[config.mk]
export PLATFORM = ihp-sg13g2
export DESIGN_NAME = hit_accumulator
export DESIGN_NICKNAME = d
export VERILOG_FILES = /design/src/rtl/hit_accumulator_pkg.sv /design/src/rtl/hit_accumulator_dav_rfd_tx.sv /design/src/rtl/hit_accumulator.sv
export SDC_FILE = /design/constraint.sdc
export NUM_CORES = 1
export LEC_CHECK = 0
export BUFFER_PORTS_ARGS = -buffer_cell sg13g2_buf_2
export CAP_MARGIN = 20
export CORE_MARGIN = 18
export CORE_UTILIZATION = 45
export CTS_BUF_LIST = sg13g2_buf_4 sg13g2_buf_8 sg13g2_buf_16
export CTS_CLUSTER_DIAMETER = 80
export DETAILED_ROUTE_END_ITERATION = 12
export PLACE_DENSITY = 0.65
export SLEW_MARGIN = 10
export SYNTH_ARGS = -nofsm -noshare
export SYNTH_HDL_FRONTEND = slang
export SYNTH_SLANG_ARGS = --single-unit
[constraint.sdc]
create_clock -name clock -period 1.1 [get_ports clock]
set_input_delay 0.055 -clock clock [delete_from_list [all_inputs] [get_ports clock]]
set_output_delay 0.055 -clock clock [all_outputs]
set_load 0.02 [all_outputs]
[src/rtl/hit_accumulator_pkg.sv]
// hit_accumulator_pkg: shared window-size default and accumulator state encoding
package hit_accumulator_pkg;
  localparam int LOG_N_DEFAULT = 5;
  typedef logic [1:0] state_t;
  localparam state_t S_WAIT_DAV     = 2'd0;
  localparam state_t S_WAIT_DAV_HI  = 2'd1;
  localparam state_t S_WAIT_ORFD_LO = 2'd2;
  localparam state_t S_WAIT_ORFD_HI = 2'd3;
endpackage

[src/rtl/hit_accumulator_dav_rfd_tx.sv]
// dav_rfd_tx: registered producer side of a dav_/rfd handshake with its data register
module dav_rfd_tx #(
  parameter int W = 6
) (
  input  logic         clock,
  input  logic         reset,
  input  logic         load_i,
  input  logic [W-1:0] data_i,
  input  logic         out_rfd_i,
  output logic         out_dav_o,
  output logic [W-1:0] out_data_o,
  output logic         lo_seen_o,
  output logic         done_o
);
  logic         busy_q;
  logic         dav_q;
  logic [W-1:0] data_q;
  assign lo_seen_o  = busy_q & ~dav_q & ~out_rfd_i;
  assign done_o     = busy_q & dav_q & out_rfd_i;
  assign out_dav_o  = dav_q;
  assign out_data_o = data_q;
  // load publishes data, consumer's rfd low withdraws dav_, rfd high again closes the transfer
  always_ff @(posedge clock) begin
    if (reset) begin
      busy_q <= 1'b0;
      dav_q  <= 1'b1;
      data_q <= '0;
    end else if (load_i) begin
      busy_q <= 1'b1;
      dav_q  <= 1'b0;
      data_q <= data_i;
    end else if (lo_seen_o) begin
      dav_q  <= 1'b1;
    end else if (done_o) begin
      busy_q <= 1'b0;
    end
  end
endmodule

[src/rtl/hit_accumulator.sv]
// hit_accumulator: counts hits over 2^LOG_N verdicts and hands the total downstream; HANDSHAKE_TIMEOUT_EN adds a stuck-producer timeout and err
module hit_accumulator
  import hit_accumulator_pkg::*;
#(
  parameter int LOG_N = LOG_N_DEFAULT
`ifdef HANDSHAKE_TIMEOUT_EN
  , parameter int TIMEOUT = 255
`endif
) (
  input  logic           clock,
  input  logic           reset,
  input  logic           dav_,
  input  logic           z,
  output logic           rfd,
  output logic           out_dav_,
  output logic [LOG_N:0] out_hits,
  input  logic           out_rfd
`ifdef HANDSHAKE_TIMEOUT_EN
  , output logic         err
`endif
);
  localparam logic [LOG_N:0] N = {1'b1, {LOG_N{1'b0}}};
  state_t         state_q, state_d;
  logic [LOG_N:0] hits_q, hits_d;
  logic [LOG_N:0] samples_q, samples_d;
  logic           rfd_q, rfd_d;
  logic           load, lo_seen, done;
`ifdef HANDSHAKE_TIMEOUT_EN
  localparam int TW = $clog2(TIMEOUT + 1);
  logic [TW-1:0] timer_q, timer_d;
  logic          err_q, err_d;
  logic          expired;
  assign expired = timer_q == TW'(TIMEOUT - 1);
  assign err     = err_q;
`endif
  assign rfd = rfd_q;
  dav_rfd_tx #(.W(LOG_N + 1)) u_tx (
    .clock     (clock),
    .reset     (reset),
    .load_i    (load),
    .data_i    (hits_q),
    .out_rfd_i (out_rfd),
    .out_dav_o (out_dav_),
    .out_data_o(out_hits),
    .lo_seen_o (lo_seen),
    .done_o    (done)
  );
  // input handshake, window counting and hand-off sequencing
  always_comb begin
    state_d   = state_q;
    hits_d    = hits_q;
    samples_d = samples_q;
    rfd_d     = rfd_q;
    load      = 1'b0;
`ifdef HANDSHAKE_TIMEOUT_EN
    timer_d   = '0;
    err_d     = err_q;
`endif
    case (state_q)
      S_WAIT_DAV:
        if (!dav_) begin
          hits_d    = hits_q + (LOG_N + 1)'(z);
          samples_d = samples_q + (LOG_N + 1)'(1);
          rfd_d     = 1'b0;
          state_d   = S_WAIT_DAV_HI;
        end
      S_WAIT_DAV_HI:
        if (dav_) begin
          if (samples_q != N) begin
            rfd_d   = 1'b1;
            state_d = S_WAIT_DAV;
          end else begin
            load    = 1'b1;
            state_d = S_WAIT_ORFD_LO;
          end
        end
`ifdef HANDSHAKE_TIMEOUT_EN
        else if (expired) begin
          err_d     = 1'b1;
          rfd_d     = 1'b1;
          hits_d    = '0;
          samples_d = '0;
          state_d   = S_WAIT_DAV;
        end else begin
          timer_d = timer_q + TW'(1);
        end
`endif
      S_WAIT_ORFD_LO: state_d = lo_seen ? S_WAIT_ORFD_HI : state_q;
      S_WAIT_ORFD_HI:
        if (done) begin
          hits_d    = '0;
          samples_d = '0;
          rfd_d     = 1'b1;
          state_d   = S_WAIT_DAV;
        end
      default: state_d = S_WAIT_DAV;
    endcase
  end
  // state registers; reset aborts any window in progress
  always_ff @(posedge clock) begin
    if (reset) begin
      state_q   <= S_WAIT_DAV;
      hits_q    <= '0;
      samples_q <= '0;
      rfd_q     <= 1'b1;
`ifdef HANDSHAKE_TIMEOUT_EN
      timer_q   <= '0;
      err_q     <= 1'b0;
`endif
    end else begin
      state_q   <= state_d;
      hits_q    <= hits_d;
      samples_q <= samples_d;
      rfd_q     <= rfd_d;
`ifdef HANDSHAKE_TIMEOUT_EN
      timer_q   <= timer_d;
      err_q     <= err_d;
`endif
    end
  end
endmodule

==> results of run 1 <==
stage by stage:
step / utilization / area, sq um
floorplan: - / 2240
global placement: 0.545 / 2370
detailed placement: 0.545 / 2370
CTS: 0.563 / 2450
global route: 0.564 / 2450
finish: 0.564 / 2450
timing repair:
item                       in CTS  in global routing
setup buffers                   0                  0
resized for setup               0                  2
setup endpoints to repair       0                  5
hold buffers                    0                  0
cell type report:
| class | instances | area (sq um) |
|---|---|---|
| Clock buffer | 5 | 72.6 |
| Clock inverter | 1 | 5.44 |
| Fill cell | 250 | 1900 |
| Inverter | 4 | 21.8 |
| Multi-Input combinational cell | 83 | 884 |
| Sequential cell | 23 | 1130 |
| Tie cell | 23 | 167 |
| Timing Repair Buffer | 19 | 172 |
synth_stat cells, types with 2 or more instances:
master	n	area (sq um)
nand2_1	6	43.5
nand3_1	4	36.3
and2_1	3	27.2
o21ai_1	9	81.6
or3_1	4	50.8
dfrbpq_1	23	1130
mux2_1	6	109
inv_1	4	21.8
nand4_1	5	54.4
a21o_1	2	25.4
nor2_1	8	58.1
xor2_1	5	72.6
buf_1	2	14.5
a21oi_1	11	99.8
a221oi_1	2	29.0
nor2b_1	9	81.6
power by group:
part	internal, uW	switching [uW]	total, uW
sequential	1140	8.68	1150
clock	170	173	343
combinational	23.3	42.2	65.5
cell families (layout without fill, tap and decap cells):
logic type,Yosys count,count (layout)
AND/OR/NAND/NOR,46,46
AO/OA/AOI/OAI,26,26
flip-flops,23,23
buffers and inverters,8,29
multiplexers,6,6
XOR/XNOR,5,5
other,1,23
critical path, cell delays in order, from the launching register on:
cell,delay [ns]
dfrbpq_1,0.21
and3_1,0.20
a21oi_2,0.14
buf_4,0.12
or3_1,0.14
a21oi_1,0.07
worst max path at each step:
stage | cells after the start | from | slack [ns] | to
floorplan | 5 | state_q[0]$_SDFFE_PP0P_ | 0.16 | samples_q[5]$_SDFFE_PP0P_
global route | 5 | samples_q[1]$_SDFFE_PP0P_ | 0.004 | u_tx.out_data_o[3]$_SDFFE_PP0P_
detailed placement | 5 | state_q[0]$_SDFFE_PP0P_ | 0.03 | hits_q[2]$_SDFFE_PP0P_
CTS | 5 | state_q[0]$_SDFFE_PP0P_ | 0.01 | hits_q[2]$_SDFFE_PP0P_
global placement | 5 | state_q[0]$_SDFFE_PP0P_ | 0.06 | hits_q[2]$_SDFFE_PP0P_
finish | 5 | u_tx.out_dav_o$_SDFFE_PP1P_ | 0.09 | samples_q[4]$_SDFFE_PP0P_
registers in the layout (all words and copies together), names as in the netlist:
| register | cells |
|---|---|
| state_q | 2 |
| rfd | 1 |
| u_tx.out_data_o | 6 |
| u_tx.out_dav_o | 1 |
| samples_q | 6 |
| hits_q | 6 |
| u_tx.busy_q | 1 |
metal layers:
metal | part of all wire | global-route usage | vias up
Metal1 | - | - | 487
Metal2 | 0.54 | 0.116 | 363
Metal3 | 0.46 | 0.0700 | 2
Metal4 | 0.0023 | 0 | 0
Metal5 | 0 | 0 | -
==> out/metrics.yaml, run 1 <==
taps: 0
synth_compound_area_frac: 0.126
first_pass_iters: 3
grt.total_usage: 0.0451
reg2reg_depth: 5
synth_seq_cells: 23
antenna_left: 0
dp_slack_ns: 0.0276
finalPower_uw: 1550
dr_wl_metal3_um: 1370
cts_root_buffer: "buf_4"
clock-sinks: 23
yosys_most_used_dff: "dfrbpq_1"
core_sq_mm: 0.00435
tritoncts: "built"
worst_pin_slew_ns: 0.158
dpl.hpwl_um: 2340
cp-end-kind: "register"
insertion_delay_ns: 0.19
nets: 164
routed_wl_um: 3010
relSlewSlack: 0.937
period_needed_ns: 1.01
crit_arrival_ns: 1.08
drt-metal2-wl_um: 1630
setup.worst_path.class: "register to register"
first_iter_violations: 26
p_leak_uw: 0.127
final_cell_mix: "tiehi, dfrbpq_1, buf_2"
cts_buffer_depth: 2
dr_total_vias: 852
area_growth_pct: 18.0
final_max_slew_viol_count: 0
grt_overflow: 0
cts.clk_slew.worst_paths_ns: 0.04
grt_setup_unrepaired: "no"
synthSimpleGateAreaFrac: 0.212
antenna_found_initial: 0
cap_violations: 0
synthDistinctLibCells: 28
cts_buffers: 5
fanout_violations: 0
setup_ws_ns: 0.0896
finalSetupTns_ns: 0
synth_cells: 115
hold_violations: 0
powerDensity_mw_per_mm2: 634
fin_skew_ns: 0.00245
die_area_sq_mm: 0.0108
place_inst: 152
muxShareOfSynthArea: 0.0524
start_util: 0.478
synth.avg_cell_area_sq_um: 18.1
hold_path.startpoint: "reset"
h-tree-depth: 2
final_common_cell: "tiehi"
n_antenna_cell: 0
io_pins: 13
die_w_um: 104
ff2ff_setup_slack_ns: 0.09
synth_comb_area_leader: "simple AND/OR/NAND/NOR gates"
grt_first_pass_wirelength_um: 5390
gp_congestion: 0.451
fmax_mhz: 990
yosysWarnings: 1
drc: 0
port_buffers: 12
stdcell_count: 158
syn_area_sq_mm: 0.00208
die_y_um: 104
whs_endpoint: "samples_q[1]$_SDFFE_PP0P_"
setup_viol: 0
hold-worst-slack_ns: 0.0471
grt_max_degree: 9
seq_area_frac_synth: 0.542
num_rows: 17
cp.required_ns: 1.17
hold_path_class: "input port to register"
cp-start-kind: "register"
routedWlPerCell_um: 19.1
r2r_end: "samples_q[4]$_SDFFE_PP0P_"
worstPathMaxFanout: 7
hold_depth: 2
ir_drop_uv: 5370
grt_pass1_vias: 887
status: "finished, final reports clean"
final.period_utilization: 0.919
drive_gt1_frac: 0.158
reg2reg_from: "u_tx.out_dav_o$_SDFFE_PP1P_"
synthXorXnorAreaFrac: 0.0349
wl_metal4_um: 7
vias_per_cell: 5.39
No activity file was read; power rests on OpenSTA's default activity.
==> run 2, diff against run 1 <==
--- a/config.mk
+++ b/config.mk
@@ -6,13 +6,12 @@
 export NUM_CORES = 1
 export LEC_CHECK = 0
 export BUFFER_PORTS_ARGS = -buffer_cell sg13g2_buf_2
-export CAP_MARGIN = 20
-export CORE_MARGIN = 18
-export CORE_UTILIZATION = 45
+export CORE_AREA = 18 18 81 84
 export CTS_BUF_LIST = sg13g2_buf_4 sg13g2_buf_8 sg13g2_buf_16
 export CTS_CLUSTER_DIAMETER = 80
 export DETAILED_ROUTE_END_ITERATION = 12
-export PLACE_DENSITY = 0.65
+export DIE_AREA = 0 0 99 102
+export PLACE_DENSITY = 0.75
 export SLEW_MARGIN = 10
 export SYNTH_ARGS = -nofsm -noshare
 export SYNTH_HDL_FRONTEND = slang
==> run 2 against run 1 <==
Register-to-register slack hardly changed. Cell area rose by 0.22%. Non-clock buffer count unchanged. Hold slack got worse by 0.0054 ns. Largest power group unchanged. Total power barely moved. Largest cell class unchanged. Maximum frequency grew 0.14%. Die area shrank 6.5%.
==> out/metrics.yaml, run 2 (synthesis gave the netlist of run 1 again) <==
worstPathMaxFanout: 7  # unchanged
multi_input_area_sq_um: 884  # unchanged
cts_root_buffer: "buf_4"
grt.total_usage: 0.0501  # +0.00497
final_cell_mix: "tiehi, dfrbpq_1, buf_2"
crit_arrival_ns: 1.07  # about the same
final.period_utilization: 0.917  # -0.00133
clkPwrFrac: 0.221  # about the same
max_stage_delay_ns: 0.22  # about the same
cpMaxStageDelayCell: "dfrbpq_1"
power_switching_uw: 225  # +0.33%
reg2reg_from: "u_tx.out_dav_o$_SDFFE_PP1P_"
postCtsSetupBuffers: 0  # unchanged
final_max_slew_viol_count: 0  # unchanged
p_leak_uw: 0.107  # -16%
wl_metal4_um: 120  # +1600%
hold-worst-slack_ns: 0.0417  # -0.00539 ns
setup.worst_path.class: "register to register"
switching_share: 0.145  # +0.000418
combPwrFrac: 0.043  # about the same
antenna_found_initial: 0  # unchanged
die_w_um: 99  # -4.8%
r2r_end: "samples_q[5]$_SDFFE_PP0P_"
antenna_left: 0  # unchanged
start_util: 0.518  # +0.0404
grt_pass1_vias: 902  # +1.7%
cts_buffers: 5  # unchanged
hold_path_class: "input port to register"
drt-metal2-wl_um: 1860  # +14%
cp-start-kind: "register"
fillers: 216  # -14%
relSlewSlack: 0.938  # about the same
insertion_delay_ns: 0.19  # about the same
hold_violations: 0  # unchanged
final_common_cell: "tiehi"
setup_viol: 0  # unchanged
dr_total_vias: 894  # +4.9%
ff2ff_setup_slack_ns: 0.09  # about the same
power_frac_seq: 0.737  # about the same
routed_wl_um: 3250  # +7.9%
gp_congestion: 0.451  # +0.16%
nets: 164  # unchanged
cap_violations: 0  # unchanged
first_iter_violations: 86  # +230%
internal-power_uw: 1330  # about the same
hold_depth: 2  # unchanged
worst_pin_slew_ns: 0.156  # -0.00175 ns
path_cells: "and3_2 -> a21oi_2 -> buf_4 -> or3_1 -> a21oi_1"
port_buffers: 12  # unchanged
drc: 0  # unchanged
reg2reg_depth: 5  # unchanged
grt_first_pass_wirelength_um: 5490  # +1.9%
vias_per_cell: 5.66  # +4.9%
cts_buffer_depth: 2  # unchanged
seqCellArea_sq_mm: 0.00113  # unchanged
h-tree-depth: 2  # unchanged
dpl.hpwl_um: 2540  # +8.8%
hold_path.startpoint: "reset"
core_sq_mm: 0.00401  # -7.8%
dr_wl_metal3_um: 1270  # -7.5%
grt_setup_unrepaired: "no"
stdcell_count: 158  # unchanged
first_pass_iters: 4  # +1
fin_skew_ns: 0.00439  # +0.00194 ns
n_antenna_cell: 0  # unchanged
fmax_mhz: 991  # +0.14%
clock-sinks: 23  # unchanged
die_area_sq_mm: 0.0101  # -6.5%
cts.clk_slew.worst_paths_ns: 0.04  # about the same
whs_endpoint: "samples_q[1]$_SDFFE_PP0P_"
place_inst: 152  # unchanged
taps: 0  # unchanged
status: "finished, final reports clean"
grt_overflow: 0  # unchanged
cp.required_ns: 1.16  # about the same
io_pins: 13  # unchanged
period_needed_ns: 1.01  # -0.00146 ns
drive_gt1_frac: 0.165  # +0.00633
ir_drop_uv: 5680  # +5.7%
cp-end-kind: "register"
grt_max_degree: 9  # unchanged
die_y_um: 102  # -1.9%
num_rows: 17  # unchanged
finalSetupTns_ns: 0  # unchanged
routedWlPerCell_um: 20.6  # +7.9%
powerDensity_mw_per_mm2: 633  # -0.19%
area_growth_pct: 18.3
fanout_violations: 0  # unchanged
tritoncts: "built"
run 2: cell count changes in the layout (fill, tap and decap cells not counted):
cell    change
buf_2       -1
and3_2      +1
and3_1      -1
buf_4       +1
run 2: critical path, delay by kind of cell (launching register included):
family / cells / cell delay, ns
AOI/OAI and AO/OA: 2 / 0.20
buffers and inverters: 1 / 0.12
DFF: 1 / 0.22
and+or+nand+nor: 2 / 0.34
run 2: how the worst max path moves through the flow:
| stage | end | slack (ns) | start |
|---|---|---|---|
| detailed placement | hits_q[2]$_SDFFE_PP0P_ | 0.03 | state_q[0]$_SDFFE_PP0P_ |
| global placement | hits_q[2]$_SDFFE_PP0P_ | 0.06 | state_q[0]$_SDFFE_PP0P_ |
| global route | hits_q[2]$_SDFFE_PP0P_ | 0.0007 | state_q[1]$_SDFFE_PP0P_ |
| CTS | hits_q[2]$_SDFFE_PP0P_ | 0.02 | state_q[0]$_SDFFE_PP0P_ |
| finish | samples_q[5]$_SDFFE_PP0P_ | 0.09 | u_tx.out_dav_o$_SDFFE_PP1P_ |
| floorplan | samples_q[5]$_SDFFE_PP0P_ | 0.16 | state_q[0]$_SDFFE_PP0P_ |
run 2: per-layer routing:
| metal | vias to the layer above | track usage | share of wire |
|---|---|---|---|
| Metal1 | 487 | - | - |
| Metal2 | 385 | 0.134 | 0.57 |
| Metal3 | 22 | 0.0728 | 0.39 |
| Metal4 | 0 | 0 | 0.037 |
| Metal5 | - | 0 | 0 |
run 2: final cells by class:
| cell class | count | share of cell area |
|---|---|---|
| Clock buffer | 5 | 0.0295 |
| Inverter | 4 | 0.00886 |
| Tie cell | 23 | 0.0679 |
| Clock inverter | 1 | 0.00222 |
| Multi-Input combinational cell | 83 | 0.360 |
| Timing Repair Buffer | 19 | 0.0724 |
| Sequential cell | 23 | 0.459 |
run 2: per-stage QoR:
step | setup WS (ns) | cell area (sq um) | total power, uW | util
floorplan | 0.155 | 2240 | 1200 | -
global placement | 0.0565 | 2370 | 1220 | 0.591
detailed placement | 0.0291 | 2370 | 1220 | 0.591
CTS | 0.0201 | 2450 | 1570 | 0.610
global route | 0.000664 | 2460 | 1610 | 0.613
finish | 0.0910 | 2460 | 1550 | 0.613
run 2: power groups by stage:
stage               Sequential, uW  Clock [uW]  Combinational [uW]
floorplan                     1160           0                39.6
global route                  1140         391                75.4
detailed placement            1160           0                64.0
finish                        1150         343                66.2
CTS                           1140         358                64.1
global placement              1160           0                62.0
run 2: timing repair:
item | in CTS | in global routing
endpoints found under the setup margin | 0 | 11
resized for setup | 0 | 4
hold buffers | 0 | 0
==> run 3, diff against run 2 <==
--- a/config.mk
+++ b/config.mk
@@ -8,7 +8,6 @@
 export BUFFER_PORTS_ARGS = -buffer_cell sg13g2_buf_2
 export CORE_AREA = 18 18 81 84
 export CTS_BUF_LIST = sg13g2_buf_4 sg13g2_buf_8 sg13g2_buf_16
-export CTS_CLUSTER_DIAMETER = 80
 export DETAILED_ROUTE_END_ITERATION = 12
 export DIE_AREA = 0 0 99 102
 export PLACE_DENSITY = 0.75
==> constraint.sdc (replaced) <==
create_clock -name clock -period 1.2 [get_ports clock]
set_input_delay 0.06 -clock clock [delete_from_list [all_inputs] [get_ports clock]]
set_output_delay 0.06 -clock clock [all_outputs]
set_load 0.02 [all_outputs]
==> run 3 against run 2 <==
Sequential share of layout area rose by 0.41 points. Hold slack improved by 0.0076 ns. Cell count fell by 0.63%. Highest routed layer unchanged. Critical path type unchanged. Die area did not move. Via count fell by 2.1%.
==> out/metrics.yaml, run 3 (synthesis gave the netlist of run 1 again) <==
grt_first_pass_wirelength_um: 5230  # -4.8%
first_iter_violations: 35  # -59%
die_area_sq_mm: 0.0101  # unchanged
tritoncts: "built"
die_y_um: 102  # unchanged
cts_hold_buf: 0  # unchanged
grt_max_degree: 9  # unchanged
p_leak_uw: 0.108  # +0.77%
period_needed_ns: 1.06  # +0.0547 ns
setup.worst_path.class: "register to register"
finalSetupTns_ns: 0  # unchanged
routedWlPerCell_um: 18.8  # -8.6%
start_util: 0.518  # unchanged
fin_skew_ns: 0.00540  # +0.00101 ns
gp_congestion: 0.452  # about the same
grt_overflow: 0  # unchanged
first_pass_iters: 4  # unchanged
powerDensity_mw_per_mm2: 583  # -7.8%
cp-start-kind: "register"
cp.required_ns: 1.26  # +0.10 ns
io_pins: 13  # unchanged
taps: 0  # unchanged
final_cell_mix: "dfrbpq_1, tiehi, buf_2"
n_antenna_cell: 0  # unchanged
crit_arrival_ns: 1.12  # +0.05 ns
setup_viol: 0  # unchanged
cts_root_buffer: "buf_4"
fmax_mhz: 940  # -5.1%
cp-end-kind: "register"
port_buffers: 12  # unchanged
max_stage_delay_ns: 0.25  # +0.03 ns
grt_setup_unrepaired: "no"
path_cells: "nor3_2 -> buf_1 -> nand4_1 -> xor2_1 -> nor2_1"
worstPathMaxFanout: 8  # +1
final.period_utilization: 0.886  # -0.0308
status: "finished, final reports clean"
ir_drop_uv: 4320  # -24%
cts_buffers: 5  # unchanged
clock-sinks: 23  # unchanged
num_rows: 17  # unchanged
cpMaxStageDelayCell: "dfrbpq_1"
cap_violations: 0  # unchanged
cts_buffer_depth: 2  # unchanged
vias_per_cell: 5.57  # -1.5%
hold_violations: 0  # unchanged
insertion_delay_ns: 0.19  # about the same
drive_gt1_frac: 0.134  # -0.0308
finalPower_uw: 1420  # -8.8%
fanout_violations: 0  # unchanged
cts.clk_slew.worst_paths_ns: 0.04  # about the same
grt.total_usage: 0.0478  # -0.00229
postCtsSetupBuffers: 0  # unchanged
nets: 163  # -0.61%
antenna_found_initial: 0  # unchanged
worst_pin_slew_ns: 0.173  # +0.0163 ns
relSlewSlack: 0.931  # -0.00651
h-tree-depth: 2  # unchanged
area_growth_pct: 17.0
dr_total_vias: 875  # -2.1%
antenna_left: 0  # unchanged
drc: 0  # unchanged
grt_pass1_vias: 924  # +2.4%
die_w_um: 99  # unchanged
routed_wl_um: 2950  # -9.2%
final_max_slew_viol_count: 0  # unchanged
cts_resized: 0  # unchanged
dpl.hpwl_um: 2290  # -10%
core_sq_mm: 0.00401  # unchanged
hold_path_class: "input port to register"
[run 3: worst max-delay path, delay by kind of cell, from the launching register on]
family	cells	cell delay (ns)
xor gates and xnor gates	1	0.13
and+or+nand+nor	3	0.37
DFF	1	0.25
buffers and inverters	1	0.18
[run 3: final cells by class]
| cell class | instances | area [sq um] |
|---|---|---|
| Clock buffer | 5 | 72.6 |
| Multi-Input combinational cell | 83 | 884 |
| Inverter | 4 | 21.8 |
| Tie cell | 23 | 167 |
| Fill cell | 209 | 1580 |
| Clock inverter | 1 | 5.44 |
| Sequential cell | 23 | 1130 |
| Timing Repair Buffer | 18 | 154 |
[run 3: power breakdown]
group          total (uW)  internal, uW  switching (uW)
Sequential           1050          1040            9.28
Clock                 311           156             155
Combinational        55.8          18.9            36.9
Total                1420          1220             202
[run 3: per-layer routing]
layer	routed length [um]	up-vias	GRT usage	share of wire
Metal4	58	0	0	0.020
Metal5	0	-	0	0
Metal1	-	489	-	-
Metal2	1600	376	0.118	0.54
Metal3	1300	10	0.0769	0.44
[run 3: final timing paths]
check | startpoint | endpoint | slack (ns) | cells after the start
min | reset | state_q[1]$_SDFFE_PP0P_ | 0.05 | 2
max | state_q[0]$_SDFFE_PP0P_ | hits_q[2]$_SDFFE_PP0P_ | 0.14 | 5
min reg2reg | hits_q[5]$_SDFFE_PP0P_ | hits_q[5]$_SDFFE_PP0P_ | 0.32 | 2
max reg2reg | state_q[0]$_SDFFE_PP0P_ | hits_q[2]$_SDFFE_PP0P_ | 0.14 | 5
[run 3: through the flow]
stage / worst slack (ns) / instance area [sq um] / hold WS [ns] / cells / util
after CTS: 0.122 / 2430 / 0.0371 / 157 / 0.606
after floorplan: 0.255 / 2240 / 0.116 / 137 / -
after global routing: 0.0224 / 2430 / 0.0390 / 157 / 0.606
after global placement: 0.186 / 2350 / 0.241 / 151 / 0.587
final: 0.136 / 2430 / 0.0492 / 157 / 0.606
after detailed placement: 0.146 / 2350 / 0.242 / 151 / 0.587
